[src/rtl/fetch_prefetch_queue_pkg.sv]
// rtl/fetch_prefetch_queue_pkg.sv - shared types and defaults for the fetch prefetch queue
package fetch_prefetch_queue_pkg;

  localparam int XLEN_DEFAULT = 32;
  localparam int ILEN_DEFAULT = 32;

  typedef enum logic {
    FETCH = 1'b0,
    DRAIN = 1'b1
  } fetch_state_t;

  typedef struct packed {
    logic [XLEN_DEFAULT-1:0] pc;
    logic [ILEN_DEFAULT-1:0] instr;
  } fetch_entry_t;

  localparam logic [ILEN_DEFAULT-1:0] NOP_ZERO = '0;

endpackage

[src/rtl/fetch_prefetch_queue_sync_fifo.sv]
// rtl/fetch_prefetch_queue_sync_fifo.sv - synchronous FIFO with flush, used for PC tags and the instruction queue
module fetch_prefetch_queue_sync_fifo #(
  parameter int WIDTH = 32,
  parameter int DEPTH = 4
) (
  input  logic                     CLK,
  input  logic                     Reset,
  input  logic                     flush,
  input  logic                     push,
  input  logic [WIDTH-1:0]         push_data,
  input  logic                     pop,
  output logic [WIDTH-1:0]         pop_data,
  output logic                     full,
  output logic                     empty,
  output logic [$clog2(DEPTH):0]   count
);

  localparam int AW = $clog2(DEPTH);

  logic [WIDTH-1:0] mem_q [DEPTH];
  logic [AW-1:0]    wr_ptr_q, wr_ptr_d;
  logic [AW-1:0]    rd_ptr_q, rd_ptr_d;
  logic [AW:0]      count_q, count_d;
  logic             do_push, do_pop;

  assign empty    = (count_q == '0);
  assign full     = (count_q == (AW+1)'(DEPTH));
  assign count    = count_q;
  assign pop_data = mem_q[rd_ptr_q];

  // A pop frees the slot the simultaneous push lands in, so push-on-full is legal with a pop.
  assign do_pop  = pop && !empty;
  assign do_push = push && (!full || do_pop);

  always_comb begin
    wr_ptr_d = wr_ptr_q;
    rd_ptr_d = rd_ptr_q;
    count_d  = count_q;
    if (flush) begin
      wr_ptr_d = '0;
      rd_ptr_d = '0;
      count_d  = '0;
    end else begin
      if (do_push) wr_ptr_d = wr_ptr_q + AW'(1);
      if (do_pop)  rd_ptr_d = rd_ptr_q + AW'(1);
      count_d = count_q + (AW+1)'(do_push) - (AW+1)'(do_pop);
    end
  end

  always_ff @(posedge CLK) begin
    if (Reset) begin
      wr_ptr_q <= '0;
      rd_ptr_q <= '0;
      count_q  <= '0;
    end else begin
      wr_ptr_q <= wr_ptr_d;
      rd_ptr_q <= rd_ptr_d;
      count_q  <= count_d;
    end
  end

  always_ff @(posedge CLK) begin
    if (do_push && !flush) mem_q[wr_ptr_q] <= push_data;
  end

endmodule

[src/rtl/fetch_prefetch_queue.sv]
// rtl/fetch_prefetch_queue.sv - IF stage with DEPTH-entry prefetch queue, credit-limited requests and redirect drain
module fetch_prefetch_queue
  import fetch_prefetch_queue_pkg::*;
#(
  parameter int              XLEN     = XLEN_DEFAULT,
  parameter int              ILEN     = ILEN_DEFAULT,
  parameter int              DEPTH    = 4,
  parameter logic [XLEN-1:0] RESET_PC = '0
) (
  input  logic            CLK,
  input  logic            Reset,
  input  logic            Redirect,
  input  logic [XLEN-1:0] RedirectPC,
  output logic            ImemReqValid,
  output logic [XLEN-1:0] ImemReqAddr,
  input  logic            ImemReqReady,
  input  logic            ImemRespValid,
  input  logic [ILEN-1:0] ImemRespData,
  output logic            IF_ID_Valid,
  output logic [ILEN-1:0] IF_ID_Instruction,
  output logic [XLEN-1:0] IF_ID_PC,
  input  logic            ID_Ready
);

  localparam int CW = $clog2(DEPTH) + 1;

  fetch_state_t    state_q, state_d;
  logic [XLEN-1:0] fetch_pc_q, fetch_pc_d;
  logic [CW-1:0]   outstanding_q, outstanding_d;
  logic [CW-1:0]   drop_cnt_q, drop_cnt_d;

  logic            req_fire, resp_keep, head_pop;
  logic [CW:0]     credit_used;

  logic [XLEN-1:0]      tag_pc;
  logic                 tag_full, tag_empty;
  logic [CW-1:0]        tag_count;
  logic [XLEN+ILEN-1:0] iq_head;
  logic                 iq_full, iq_empty;
  logic [CW-1:0]        iq_count;

  // Outstanding includes stale in-flight requests, so the queue can never overflow after a drain.
  assign credit_used  = {1'b0, outstanding_q} + {1'b0, iq_count};
  assign ImemReqValid = !Reset && !Redirect && !tag_full && (credit_used < (CW+1)'(DEPTH));
  assign ImemReqAddr  = fetch_pc_q;
  assign req_fire     = ImemReqValid && ImemReqReady;
  assign resp_keep    = ImemRespValid && !Redirect && (state_q == FETCH);
  assign head_pop     = IF_ID_Valid && ID_Ready && !Redirect;

  assign IF_ID_Valid       = !iq_empty;
  assign IF_ID_PC          = IF_ID_Valid ? iq_head[XLEN+ILEN-1:ILEN] : '0;
  assign IF_ID_Instruction = IF_ID_Valid ? iq_head[ILEN-1:0] : ILEN'(NOP_ZERO);

  fetch_prefetch_queue_sync_fifo #(.WIDTH(XLEN), .DEPTH(DEPTH)) u_tag_fifo (
    .CLK       (CLK),
    .Reset     (Reset),
    .flush     (Redirect),
    .push      (req_fire),
    .push_data (fetch_pc_q),
    .pop       (resp_keep),
    .pop_data  (tag_pc),
    .full      (tag_full),
    .empty     (tag_empty),
    .count     (tag_count)
  );

  fetch_prefetch_queue_sync_fifo #(.WIDTH(XLEN+ILEN), .DEPTH(DEPTH)) u_instr_queue (
    .CLK       (CLK),
    .Reset     (Reset),
    .flush     (Redirect),
    .push      (resp_keep),
    .push_data ({tag_pc, ImemRespData}),
    .pop       (head_pop),
    .pop_data  (iq_head),
    .full      (iq_full),
    .empty     (iq_empty),
    .count     (iq_count)
  );

  always_comb begin
    fetch_pc_d    = fetch_pc_q;
    outstanding_d = outstanding_q + CW'(req_fire) - CW'(ImemRespValid);
    drop_cnt_d    = drop_cnt_q;
    state_d       = state_q;
    if (Redirect) begin
      fetch_pc_d = {RedirectPC[XLEN-1:2], 2'b00};
      drop_cnt_d = outstanding_q - CW'(ImemRespValid);
      state_d    = (drop_cnt_d != '0) ? DRAIN : FETCH;
    end else begin
      if (req_fire) fetch_pc_d = fetch_pc_q + XLEN'(4);
      case (state_q)
        FETCH: state_d = FETCH;
        DRAIN: begin
          if (ImemRespValid) begin
            drop_cnt_d = drop_cnt_q - CW'(1);
            if (drop_cnt_q == CW'(1)) state_d = FETCH;
          end
        end
        default: state_d = FETCH;
      endcase
    end
  end

  always_ff @(posedge CLK) begin
    if (Reset) begin
      state_q       <= FETCH;
      fetch_pc_q    <= RESET_PC;
      outstanding_q <= '0;
      drop_cnt_q    <= '0;
    end else begin
      state_q       <= state_d;
      fetch_pc_q    <= fetch_pc_d;
      outstanding_q <= outstanding_d;
      drop_cnt_q    <= drop_cnt_d;
    end
  end

  // Live tags are a subset of outstanding requests; a response with nothing outstanding is a memory bug.
  always_ff @(posedge CLK) begin
    if (!Reset) begin
      assert (!(ImemRespValid && outstanding_q == '0));
      assert (tag_count <= outstanding_q);
      assert (!(resp_keep && tag_empty));
      assert (!(resp_keep && iq_full && !head_pop));
    end
  end

endmodule
[config.mk]
export PLATFORM = ihp-sg13g2
export DESIGN_NAME = fetch_prefetch_queue
export DESIGN_NICKNAME = d
export VERILOG_FILES = /design/src/rtl/fetch_prefetch_queue_pkg.sv /design/src/rtl/fetch_prefetch_queue_sync_fifo.sv /design/src/rtl/fetch_prefetch_queue.sv
export SDC_FILE = /design/constraint.sdc
export NUM_CORES = 1
export LEC_CHECK = 0
export BUFFER_PORTS_ARGS = -buffer_cell sg13g2_buf_4
export CAP_MARGIN = 20
export CELL_PAD_IN_SITES_DETAIL_PLACEMENT = 2
export CELL_PAD_IN_SITES_GLOBAL_PLACEMENT = 2
export CORE_ASPECT_RATIO = 2
export CORE_UTILIZATION = 28
export CTS_CLUSTER_DIAMETER = 200
export CTS_CLUSTER_SIZE = 5
export DETAILED_ROUTE_END_ITERATION = 16
export GPL_ROUTABILITY_DRIVEN = 0
export PLACE_DENSITY = 0.65
export SYNTH_ARGS = -nofsm -noshare
export SYNTH_HDL_FRONTEND = slang
export SYNTH_HIERARCHICAL = 1
export SYNTH_SLANG_ARGS = --single-unit
[constraint.sdc]
create_clock -name CLK -period 2.4 [get_ports CLK]
set_input_delay 0.36 -clock CLK [delete_from_list [all_inputs] [get_ports CLK]]
set_output_delay 0.36 -clock CLK [all_outputs]
set_load 0.01 [all_outputs]
**After elaboration in Yosys (flattened, before gate mapping)**

Memories as Yosys holds them, arrays and structs flattened. A register that Yosys moved wholly into a read port is not among the register bits.
Cells that the tools add are included.

- Shift operators: 0
- Mux-type cells: 20
- Bitwise logic cells: 1
- Divide/modulo/power cells: 0
- $add $sub $neg: 14
- Equality and inequality tests: 3
- $mul: 0
- $lt $le $gt $ge: 1
- Reductions and logical operators: 30

Operator list:

| cell | number |
|---|---|
| 32-bit two-way mux | 4 |
| 32-bit by 3-bit adder with 32-bit output, second input constant | 1 |
| 1-bit logical AND | 14 |
| 3-bit by 1-bit subtractor with 3-bit output | 4 |
| 3-bit by 1-bit adder with 3-bit output | 3 |
| 3-bit two-way mux | 3 |
| 2-bit by 1-bit adder with 2-bit output, second input constant | 4 |
| 1-bit two-way mux | 8 |
| 2-bit two-way mux | 4 |
| 3-bit equality test, second input constant | 2 |
| 1-bit zero test | 6 |
| 3-bit zero test | 2 |
| 2-bit nonzero test | 3 |
| 3-bit by 3-bit adder with 4-bit output | 1 |
| 4-bit by 3-bit < comparator with 1-bit output, second input constant | 1 |
| 3-bit by 1-bit equality test with 1-bit output, second input constant | 1 |
| 3-bit nonzero test | 1 |
| 3-bit by 1-bit subtractor with 3-bit output, second input constant | 1 |
| 1-bit logical OR | 2 |
| 1-bit case mux with 2 select lines | 1 |
| 2-bit AND reduction | 1 |
| 2-bit OR reduction | 1 |
| 1-bit inverter | 1 |

- Register bits after elaboration: 53
- Output and inout bits: 98
- Word-level logic and storage cells: 82
- Latch bits: 0
- Input bits: 70
- ROM bits: 0
- Memories kept: 2
- Memory bits (writable): 384

Memory list:

| memory | depth | width | rd ports | clocked after Yosys merged registers in | write ports | RTL line | source |
|---|---|---|---|---|---|---|---|
| u_instr_queue.mem_q | 4 | 64 | 1 | 1 | 1 | fetch_prefetch_queue_sync_fifo.sv:20 | `logic [WIDTH-1:0] mem_q [DEPTH];` |
| u_tag_fifo.mem_q | 4 | 32 | 1 | 1 | 1 | fetch_prefetch_queue_sync_fifo.sv:20 |  |

**Longest topological paths before layout**

Gate-level depths: netlist (run 1).

- Depth after elaboration: 10
- Mapped depth: 15
- Mapped depth without buffers: 10

**Cells and area by module**

The synthesis (run 1) kept the hierarchy.

Modules (own cells, without submodules):

| module | instances | cells each | sequential area each (um^2) | area each (um^2) |
|---|---|---|---|---|
| fetch_prefetch_queue_sync_fifo at u_instr_queue | 1 | 682 | 12982.0 | 22015.9 |
| fetch_prefetch_queue_sync_fifo at u_tag_fifo | 1 | 375 | 6711.5 | 11180.3 |
| fetch_prefetch_queue | 1 | 379 | 1812.6 | 5099.7 |

**Worst setup path after synthesis (run 1)**

Ideal clock, no wire load.

- Path type: input port to flip-flop
- Start point: input Redirect
- End point: memory u_tag_fifo.mem_q[0][17]
- Arrival time: 1.818 ns
- Data required time: 2.277 ns
- Path buffers: 4
- Setup time: 0.123 ns
- Path slack: 0.460 ns
- Stages on the path: 11
- Cells stage by stage: buf_2 > inv_2 > and4_1 > buf_1 > nand2_1 > inv_1 > buf_2 > nand2b_1 > nor4_2 > buf_8 > mux2_1

- Longest elaborated chain between the ends: 9
- Elaborated cells between the ends (all ways): 13
- Those cells by class: mux: 2; reduce/logical: 11

RTL lines:

| what | RTL line | source |
|---|---|---|
| start: declaration | fetch_prefetch_queue.sv:12 | `input logic Redirect,` |
| 1-bit zero test | fetch_prefetch_queue.sv:44 | `assign ImemReqValid = !Reset && !Redirect && !tag_full && (credit_used < (CW+1)'(DEPTH));` |
| 1-bit logical AND (3 in a row) | fetch_prefetch_queue.sv:44 |  |
| 1-bit logical AND | fetch_prefetch_queue.sv:46 | `assign req_fire = ImemReqValid && ImemReqReady;` |
| named net req_fire | fetch_prefetch_queue.sv:32 | `logic req_fire, resp_keep, head_pop;` |
| 1-bit logical AND | fetch_prefetch_queue_sync_fifo.sv:33 | `assign do_push = push && (!full \|\| do_pop);` |
| 1-bit logical AND | fetch_prefetch_queue_sync_fifo.sv:63 | `if (do_push && !flush) mem_q[wr_ptr_q] <= push_data;` |
| 1-bit two-way mux | fetch_prefetch_queue_sync_fifo.sv:63 |  |
| 1-bit two-way mux (not written as such) | fetch_prefetch_queue_sync_fifo.sv:63 |  |
| end: declaration | fetch_prefetch_queue_sync_fifo.sv:20 |  |

The timed path passes the listed nets, and every way through them passes these cells.

**Final worst setup path (run 1)**

- Start point: register u_tag_fifo.count_q[0], in the netlist u_tag_fifo/count[0]
- End point: memory u_tag_fifo.mem_q[2][8], in the netlist u_tag_fifo/mem_q[1][8]

- Longest elaborated chain between the ends: 9
- Elaborated cells between the ends (all ways): 13
- Those cells by class: eq/ne: 1; mux: 2; reduce/logical: 10

RTL lines:

| what | RTL line | source |
|---|---|---|
| start: declaration | fetch_prefetch_queue_sync_fifo.sv:23 | `logic [AW:0] count_q, count_d;` |
| start signal: assignment | fetch_prefetch_queue_sync_fifo.sv:58 | `count_q <= count_d;` |
| 3-bit equality test | fetch_prefetch_queue_sync_fifo.sv:27 | `assign full = (count_q == (AW+1)'(DEPTH));` |
| named net tag_full | fetch_prefetch_queue.sv:36 | `logic tag_full, tag_empty;` |
| 1-bit zero test | fetch_prefetch_queue.sv:44 |  |
| 1-bit logical AND (2 in a row) | fetch_prefetch_queue.sv:44 |  |
| 1-bit logical AND | fetch_prefetch_queue.sv:46 |  |
| named net req_fire | fetch_prefetch_queue.sv:32 |  |
| 1-bit logical AND | fetch_prefetch_queue_sync_fifo.sv:33 |  |
| 1-bit logical AND | fetch_prefetch_queue_sync_fifo.sv:63 |  |
| 1-bit two-way mux | fetch_prefetch_queue_sync_fifo.sv:63 |  |
| 1-bit two-way mux (not written as such) | fetch_prefetch_queue_sync_fifo.sv:63 |  |

The timed path passes the listed nets, and every way through them passes these cells.

==> results of run 1 <==
[placed cells by master (no fill, tap or decap), drive strengths merged, types with 2 or more instances in the layout]
| cell | instances |
|---|---|
| and3 | 11 |
| a21oi | 38 |
| nor3 | 22 |
| xnor2 | 17 |
| and4 | 15 |
| tiehi | 439 |
| tielo | 10 |
| a22oi | 16 |
| o21ai | 21 |
| nand3b | 8 |
| and2 | 6 |
| nand4 | 8 |
| nand3 | 7 |
| xor2 | 6 |
| or4 | 2 |
| nand2b | 3 |
| or2 | 8 |
| nor2 | 40 |
| or3 | 3 |
| mux2 | 394 |
| nor2b | 82 |
| nand2 | 27 |
| a21o | 5 |
| inv | 23 |
| buf | 451 |
| mux4 | 96 |
| dfrbpq | 439 |
| nor4 | 26 |
[registers in the layout (all words and copies together) (netlist names), named ones only]
name,flops
u_instr_queue/count,3
drop_cnt_q,3
outstanding_q,3
u_tag_fifo/rd_ptr_q,2
u_instr_queue/rd_ptr_q,2
u_tag_fifo/mem_q,128
u_tag_fifo/count,3
u_instr_queue/mem_q,256
u_tag_fifo/wr_ptr_q,2
ImemReqAddr,30
state_q,1
u_instr_queue/wr_ptr_q,2
[metrics by stage]
step           std cells  utilization  hold WS, ns
6_report            2224        0.358        0.204
4_1_cts             2224        0.358        0.114
3_5_place_dp        2110        0.320        0.309
3_3_place_gp        2110        0.320        0.308
5_1_grt             2224        0.358       0.0845
2_1_floorplan       1880            -        0.299
[repair_timing]
action,in CTS,in global routing
gates resized for setup,3,1
setup endpoints to repair,13,8
hold buffers,0,0
[worst reg2reg max path: stages (launching register included)]
cell and delay [ns]:
dfrbpq_1 0.25, nor2_2 0.07, and2_1 0.09, nor2_1 0.10, and4_1 0.28, nand2_1 0.13
inv_1 0.16, nand2b_1 0.12, a21oi_1 0.14, nand3b_1 0.11, buf_2 0.18, buf_2 0.20
mux2_1 0.16
[how the worst max path moves through the flow]
stage | endpoint | from | slack, ns | cells after the start
global route | u_tag_fifo/mem_q[1][8]$_DFFE_PP_ | u_tag_fifo/count[0]$_SDFF_PP0_ | 0.05 | 12
finish | u_tag_fifo/mem_q[1][8]$_DFFE_PP_ | u_tag_fifo/count[0]$_SDFF_PP0_ | 0.29 | 12
CTS | IF_ID_Instruction[6] | u_instr_queue/count[0]$_SDFF_PP0_ | 0.09 | 7
floorplan | u_tag_fifo/mem_q[0][17]$_DFFE_PP_ | Redirect | 0.46 | 11
detailed placement | u_instr_queue/mem_q[3][6]$_DFFE_PP_ | Redirect | 0.15 | 10
global placement | u_instr_queue/mem_q[3][6]$_DFFE_PP_ | Redirect | 0.19 | 10
[layer usage]
layer	vias to the layer above	part of all wire	track usage
Metal4	0	0.0077	0
Metal2	6112	0.60	0.178
Metal3	87	0.39	0.0931
Metal5	-	0	0
Metal1	6874	-	-
[power by group]
part	internal, W	total (W)	switching [W]
clock network	0.00681	0.00963	0.00281
logic	0.000887	0.00140	0.000517
registers	0.0107	0.0110	0.000237
total	0.0184	0.0220	0.00356
[layout make-up]
type	instances	area share
Clock buffer	113	0.106
Clock inverter	1	0.000113
Inverter	22	0.00251
Multi-Input combinational cell	862	0.301
Sequential cell	439	0.445
Tie cell	449	0.0674
Timing Repair Buffer	338	0.0785
==> impl_results.md, run 1 <==
- First-pass GRT wire length: 123000 microns
- Final wirelength: 82200 microns
- CP bufs+invs: 3
- Hold endpoint: ImemReqAddr[16]$_SDFFE_PP0P_
- Crit-path leading delay family: simple AND/OR/NAND/NOR gates
- # nets final: 2287
- Failing checks: max-fanout violations
- Layout Skew: 0.0134 ns
- Peak supply drop: 7.16 mV
- N_taps: 0
- CTS tree: built
- H-tree level count: 4
- GRT Overall Usage: 0.0656
- Area after DPL: 43200 sq um
- Multi-input gate area: 14600 sq um
- Hold_sp: RedirectPC[16]
- WL Metal2: 49400 microns
- CP max stage delay: 0.28 ns
- CP max FO: 8
- DR DRC count: 0
- Worst-margin pin slew: 0.412 ns
- Status: finished, violations left
- DIE HEIGHT: 558 microns
- Mean area per synthesized cell: 26.7 sq um
- Reg-to-reg endpoint: u_tag_fifo/mem_q[1][8]$_DFFE_PP_
- # IOs: 168
- Pwr Density: 455 nW/um^2
- Fin. max-slew vios: 0
- Worst setup SP type: flip-flop
- Post-Syn Area: 38300 sq um
- Fmax: 474 MHz
- Placed wire-length estimate: 62400 microns
- Critical path cell sequence: nor2_2 > and2_1 > nor2_1 > and4_1 > nand2_1 > inv_1 > nand2b_1 > a21oi_1 > nand3b_1 > buf_2 > buf_2 > mux2_1
- Leak pwr: 5730 nW
- Setup ws final: 0.292 ns
- Cells on Worst Hold Path: 3
- Deepest clock path buffer count: 3
- Post-DR wirelength/cell: 36.9 microns
- DR iter-0 viols: 481
- Number of diodes: 0
- Post-layout total power: 0.0220 W
- Metal3 routed WL: 32100 microns
- Starting Density: 0.283
- CTS root buf: buf_16
- Worst Setup End Kind: flip-flop
- Place WS: 0.152 ns
- Final setup violating endpoints: 0
- Synthesis Warnings: 5
- Minimum clock period: 2.11 ns
- Worst Path Arrival: 2.32 ns
- RSZ-0062 raised after global routing: false
- Final instance area: 48400 sq um
- Vias in the first global route: 15000
- Fillcell total: 8643
- TNS Setup: 0 ns
- Worst slew margin: 0.836
- Max Cap Viol: 0
- RR Startpoint: u_tag_fifo/count[0]$_SDFF_PP0_
- Crit share post-route: 0.878
- Core area: 135000 sq um
- Via Count: 13100
- Post-DR vias/cell: 5.88
- Metal4 WL: 634 microns
- CTS buffer count: 105
- Worst-path clk slew: 0.02 ns
- Final Hold Viols: 0
- Pre-antenna DRT Iters: 4
- Clock sink count: 439
- Critical path required time: 2.61 ns
- CP Class: reg -> reg
- Initial antenna violation count: 0
- Fraction of layout instances using a drive strength above 1: 0.156
- Worst-Skew Late Latency: 0.34 ns
- Largest net degree at the start of global routing: 17
- Reg2Reg Setup Slack: 0.29 ns
- Synthesized instance count: 1435
- Post-CTS setup repair buffer count: 0
- Layout area overhead: 26.4%
- Hold WC Path Type: in -> reg
- Detail Route Antenna Nets: 0
- GRT overflow: 0
- Slowest cell on crit path: and4_1
- Die Footprint: 165000 sq um
- Pins over their fanout limit: 1
- Row count: 137
- Most common cell on crit path: buf_2
- R2R depth: 12
- Port bufs: 163
- Register area: 21500 sq um
- Die Width: 296 microns
Power figures use the tool's default switching activity.
==> run 2: changes to the inputs <==
--- a/config.mk
+++ b/config.mk
@@ -16,6 +16,7 @@
 export DETAILED_ROUTE_END_ITERATION = 16
 export GPL_ROUTABILITY_DRIVEN = 0
 export PLACE_DENSITY = 0.65
+export SETUP_SLACK_MARGIN = 0.4
 export SYNTH_ARGS = -nofsm -noshare
 export SYNTH_HDL_FRONTEND = slang
 export SYNTH_HIERARCHICAL = 1
==> run 2 against run 1 <==
Against the previous run: the run still ends with max-fanout violations unresolved; critical path depth did not move; sequential power hardly changed; final area is 0.46% higher; die area is the same; power about the same; clock skew barely moved; non-clock buffer count is 5 higher; first-iteration DRC count shrank 4.4%; setup slack gained 0.27 ns; flip-flop and latch count is the same; routed wire length up 0.18%; global-route usage hardly changed.
==> impl_results.md, run 2 (synthesis gave the netlist of run 1 again) <==
- Status: finished, violations left
- Failing checks: max-fanout violations
- Final instance area: 48600 sq um
- CP max stage delay: 0.27 ns
- Hold_sp: RedirectPC[16]
- Number of diodes: 0
- Fillcell total: 8618
- Post-DR vias/cell: 5.89
- Fin. max-slew vios: 0
- Cells on Worst Hold Path: 3
- Worst setup SP type: flip-flop
- Port bufs: 163
- Final Hold Viols: 0
- RR Startpoint: u_tag_fifo/count[0]$_SDFF_PP0_
- # IOs: 168
- Most frequent cells in the layout: tiehi (439), dfrbpq_1 (435), mux2_1 (388), buf_4 (183), buf_16 (113)
- Fmax: 545 MHz
- Worst-Skew Late Latency: 0.34 ns
- Layout Skew: 0.0132 ns
- Placed wire-length estimate: 62400 microns
- Leak pwr: 5720 nW
- TNS Setup: 0 ns
- Hold_buf cts: 0
- Crit-path leading delay family: simple AND/OR/NAND/NOR gates
- Reg2Reg Setup Slack: 0.57 ns
- Core area: 135000 sq um
- CTS buffer count: 105
- Reg-to-reg endpoint: u_tag_fifo/mem_q[2][16]$_DFFE_PP_
- Die Footprint: 165000 sq um
- Minimum clock period: 1.83 ns
- Starting Density: 0.283
- Worst slew margin: 0.834
- Slowest cell on crit path: and4_2
- Largest net degree at the start of global routing: 17
- Layout area overhead: 26.9%
- Max reg flops: 256
- Commonest non-fill, non-tap cell in the layout: tiehi
- Hold WC Path Type: in -> reg
- Hold endpoint: ImemReqAddr[16]$_SDFFE_PP0P_
- Initial antenna violation count: 0
- Worst Path Arrival: 2.05 ns
- Die Width: 296 microns
- Max Cap Viol: 0
- GRT overflow: 0
- GRT Overall Usage: 0.0657
- Area after DPL: 43200 sq um
- Via Count: 13100
- Worst-path clk slew: 0.02 ns
- Worst-margin pin slew: 0.416 ns
- Pins over their fanout limit: 1
- Deepest clock path buffer count: 3
- # nets final: 2292
- First-pass GRT wire length: 123000 microns
- CTS tree: built
- Cells after DPL: 2110
- RSZ-0062 raised after global routing: true
- Final wirelength: 82300 microns
- Critical path required time: 2.62 ns
- Largest Register: u_instr_queue/mem_q
- CP Class: reg -> reg
- Final setup violating endpoints: 0
- DR iter-0 viols: 460
- Metal3 routed WL: 32200 microns
- Metal4 WL: 778 microns
- CP bufs+invs: 3
- DR DRC count: 0
- Pre-antenna DRT Iters: 4
- Peak supply drop: 7.16 mV
- Worst Setup End Kind: flip-flop
- Finished Layout Cells: 2229
- Vias in the first global route: 15000
- Post-DR wirelength/cell: 36.9 microns
- CP max FO: 8
- Utilization after layout: 0.359
- Row count: 137
- Critical path cell sequence: nor2_2 > and2_1 > nor2_1 > and4_2 > nand2_2 > inv_4 > nand2b_1 > a21oi_1 > nand3b_1 > buf_4 > buf_2 > mux2_1
- WL Metal2: 49300 microns
- Detail Route Antenna Nets: 0
- H-tree level count: 4
- DIE HEIGHT: 558 microns
- R2R depth: 12
- Crit share post-route: 0.764
- Hold WS: 0.206 ns
- Clock sink count: 439
- N_taps: 0
- CTS root buf: buf_16
- Pwr Density: 453 nW/um^2
- Fraction of layout instances using a drive strength above 1: 0.169
==> run 2: area by class of cell <==
class	instances	area (sq um)	share of cell area
Sequential cell	439	21500	0.443
Multi-Input combinational cell	862	14600	0.300
Clock buffer	113	5130	0.105
Timing Repair Buffer	343	3990	0.0822
Tie cell	449	3260	0.0670
Inverter	22	129	0.00265
Clock inverter	1	5.44	0.000112
==> run 2: worst register-to-register path, stage by stage (launching register included) <==
cell      delay (ns)
dfrbpq_2        0.22
nor2_2          0.05
and2_1          0.08
nor2_1          0.11
and4_2          0.27
nand2_2         0.11
inv_4           0.07
nand2b_1        0.09
a21oi_1         0.13
nand3b_1        0.11
buf_4           0.13
buf_2           0.17
mux2_1          0.17
==> run 2: what timing repair did <==
action | CTS | global route
setup buffers | 1 | 4
gates resized for setup | 32 | 19
pin swaps | 1 | 2
setup endpoints to repair | 271 | 271
==> run 2: power by group <==
| part | internal (W) | switching [W] |
|---|---|---|
| registers | 0.0107 | 0.000238 |
| logic | 0.000890 | 0.000518 |
| clock network | 0.00681 | 0.00281 |
==> run 2: how the worst max path moves through the flow <==
stage	startpoint	to	slack [ns]	cells past startpoint
detailed placement	Redirect	u_instr_queue/mem_q[3][6]$_DFFE_PP_	0.15	10
finish	u_tag_fifo/count[0]$_SDFF_PP0_	u_tag_fifo/mem_q[2][16]$_DFFE_PP_	0.57	12
CTS	u_instr_queue/count[0]$_SDFF_PP0_	IF_ID_Instruction[6]	0.39	7
floorplan	Redirect	u_tag_fifo/mem_q[0][17]$_DFFE_PP_	0.46	11
global placement	Redirect	u_instr_queue/mem_q[3][6]$_DFFE_PP_	0.19	10
global route	flip-flop	IF_ID_PC[20]	0.40	4
==> run 2: per-layer routing <==
metal   vias to the layer above  part of all wire  track usage
Metal1                     6892                 -            -
Metal2                     6108              0.60        0.178
Metal3                      120              0.39       0.0931
Metal4                        0            0.0095            0
Metal5                        -                 0            0
==> run 2: per-stage QoR <==
stage                     worst slack (ns)  total power [W]
after floorplan                      0.460           0.0120
after global placement               0.191           0.0124
after detailed placement             0.152           0.0125
after CTS                            0.385           0.0222
after global routing                 0.396           0.0226
final                                0.566           0.0220
==> run 3: changes to the inputs <==
--- a/config.mk
+++ b/config.mk
@@ -5,6 +5,7 @@
 export SDC_FILE = /design/constraint.sdc
 export NUM_CORES = 1
 export LEC_CHECK = 0
+export ABC_AREA = 1
 export BUFFER_PORTS_ARGS = -buffer_cell sg13g2_buf_4
 export CAP_MARGIN = 20
 export CELL_PAD_IN_SITES_DETAIL_PLACEMENT = 2
@@ -15,7 +16,7 @@
 export CTS_CLUSTER_SIZE = 5
 export DETAILED_ROUTE_END_ITERATION = 16
 export GPL_ROUTABILITY_DRIVEN = 0
-export PLACE_DENSITY = 0.65
+export PLACE_DENSITY = 0.68
 export SETUP_SLACK_MARGIN = 0.4
 export SYNTH_ARGS = -nofsm -noshare
 export SYNTH_HDL_FRONTEND = slang
==> constraint.sdc (replaced) <==
create_clock -name CLK -period 1.7 [get_ports CLK]
set_input_delay 0.255 -clock CLK [delete_from_list [all_inputs] [get_ports CLK]]
set_output_delay 0.255 -clock CLK [all_outputs]
set_load 0.01 [all_outputs]
==> run 3 against run 2 <==
Against the previous run: the flow finishes with violations (max-fanout violations, negative setup slack); die area up 0.36%; maximum frequency down 21%; sequential share of layout area down 7.9 points; setup slack worse by 1.2 ns; critical endpoint is now ImemReqAddr[31]$_SDFFE_PP0P_; largest power group unchanged.
==> impl_results.md, run 3 <==
- Clk network pwr share: 0.430
- Pins over their fanout limit: 1
- Largest net degree at the start of global routing: 17
- Place WS: -0.701 ns
- Cells after DPL: 2627
- Setup ws final: -0.627 ns
- GRT overflow: 0
- Hold WC Path Type: in -> reg
- Layout area overhead: 53.9%
- Sw power: 0.00547 W
- Final Hold Viols: 0
- Most frequent cells in the layout: tiehi (439), dfrbpq_1 (429), mux2_1 (384), buf_16 (240), nand2_1 (211)
- Fraction of layout instances using a drive strength above 1: 0.296
- Pre-antenna DRT Iters: 4
- CTS root buf: buf_16
- Worst-margin pin slew: 0.352 ns
- DIE HEIGHT: 559 microns
- Multi-input gate area: 15600 sq um
- Critical path required time: 1.90 ns
- H-tree level count: 4
- Part of the power in registers: 0.490
- Hold WS: 0.105 ns
- Internal power: 0.0263 W
- Number of diodes: 0
- Worst setup SP type: flip-flop
- Switching share of total power: 0.172
- DR iter-0 viols: 719
- CP max FO: 6
- Fillcell total: 8264
- Vias in the first global route: 18100
- Combinational power share: 0.080
- Metal4 WL: 802 microns
- Pwr Density: 537 nW/um^2
- Detail Route Antenna Nets: 0
- Core area: 136000 sq um
- First-pass GRT wire length: 143000 microns
- Starting Density: 0.282
- Finished Layout Cells: 2908
- DR DRC count: 0
- WL Metal2: 62900 microns
- Fmax: 430 MHz
- CTS tree: built
- Die Width: 297 microns
- Fin. max-slew vios: 0
- Area after DPL: 45600 sq um
- Layout Skew: 0.0172 ns
- Commonest non-fill, non-tap cell in the layout: tiehi
- Mean area per synthesized cell: 20.9 sq um
- Synthesis Warnings: 5
- Port bufs: 163
- Die Footprint: 166000 sq um
- Clock sink count: 439
- GRT Overall Usage: 0.0750
- Post-layout total power: 0.0318 W
- Row count: 138
- Max reg flops: 256
- Post-DR wirelength/cell: 34.2 microns
- Max Cap Viol: 0
- Status: finished, violations left
- N_taps: 0
- CTS buffer count: 105
- Minimum clock period: 2.33 ns
- Failing checks: max-fanout violations, negative setup slack
- Peak supply drop: 10.4 mV
- Metal3 routed WL: 35800 microns
- Final setup violating endpoints: 16
- # IOs: 168
- Final instance area: 59200 sq um
- RSZ-0062 raised after global routing: true
- Worst-Skew Late Latency: 0.35 ns
- Largest Register: u_instr_queue/mem_q
- Final wirelength: 99500 microns
- Placed wire-length estimate: 70200 microns
- Register area: 21500 sq um
- # nets final: 2967
- Worst-path clk slew: 0.02 ns
- CP Class: reg -> reg
- Post-Syn Area: 38400 sq um
- Worst Path Arrival: 2.53 ns
- Crit share post-route: 1.37
- Via Count: 16400
- Leak pwr: 5410 nW
- Worst slew margin: 0.860
- Worst Setup End Kind: flip-flop
- Post-DR vias/cell: 5.65
- Synthesized instance count: 1839
- Initial antenna violation count: 0
- Deepest clock path buffer count: 3
run 3: timing repair:
| action | in CTS | in global routing |
|---|---|---|
| gates resized for setup | 517 | 269 |
| cloned | 0 | 0 |
| pin swaps | 85 | 93 |
| endpoints found under the hold margin | 2 | 25 |
| setup buffers | 88 | 60 |
| setup endpoints to repair | 491 | 505 |
| hold buffers | 2 | 13 |
run 3: critical path, cell delays in order (launching register included):
cell and delay (ns):
dfrbpq_2 0.19, nand2_2 0.06, nor3_2 0.15, nand4_1 0.12, buf_2 0.12, nor3_2 0.12
nand4_1 0.11, buf_2 0.11, nor3_2 0.13, nand4_1 0.14, buf_2 0.12, nor3_2 0.09
nand4_1 0.11, buf_2 0.11, nor3_2 0.09, buf_8 0.11, nand3_1 0.10, nand2b_1 0.07
nand3_1 0.08, a21oi_1 0.08
run 3: per-stage QoR:
| step | utilization | setup TNS [ns] |
|---|---|---|
| finish | 0.434 | -7.12 |
| global route | 0.434 | -29.53 |
| CTS | 0.409 | -8.09 |
| detailed placement | 0.334 | -8.87 |
| global placement | 0.334 | -6.16 |
| floorplan | - | -15.36 |
run 3: path summary, 6_finish.rpt:
check                                         start                      endpoint  slack [ns]  cells past startpoint
max reg2reg             ImemReqAddr[3]$_SDFFE_PP0P_  ImemReqAddr[31]$_SDFFE_PP0P_       -0.63                     19
min                                           Reset   ImemReqAddr[7]$_SDFFE_PP0P_        0.11                      2
max                     ImemReqAddr[3]$_SDFFE_PP0P_  ImemReqAddr[31]$_SDFFE_PP0P_       -0.63                     19
min reg2reg  u_instr_queue/rd_ptr_q[1]$_SDFFE_PP0P_                     flip-flop        0.31                      2
run 3: cell type report:
type / count / share of cell area
multi-input combinational: 1214 / 0.264
clock buffer: 117 / 0.0871
inverter: 56 / 0.00702
timing repair buffer: 632 / 0.223
clock inverter: 1 / 0.0000920
tie: 449 / 0.0551
sequential: 439 / 0.364
run 3: metal layers:
layer,global-route usage,share of wire
Metal5,0,0
Metal4,0.000922,0.0081
Metal3,0.101,0.36
Metal2,0.210,0.63
run 3: power groups by stage:
stage,Sequential (W),Combinational [W],Clock [W]
after global routing,0.0157,0.00279,0.0143
after CTS,0.0156,0.00233,0.0138
final,0.0156,0.00254,0.0136
after floorplan,0.0155,0.00138,0
after global placement,0.0156,0.00203,0
after detailed placement,0.0156,0.00209,0
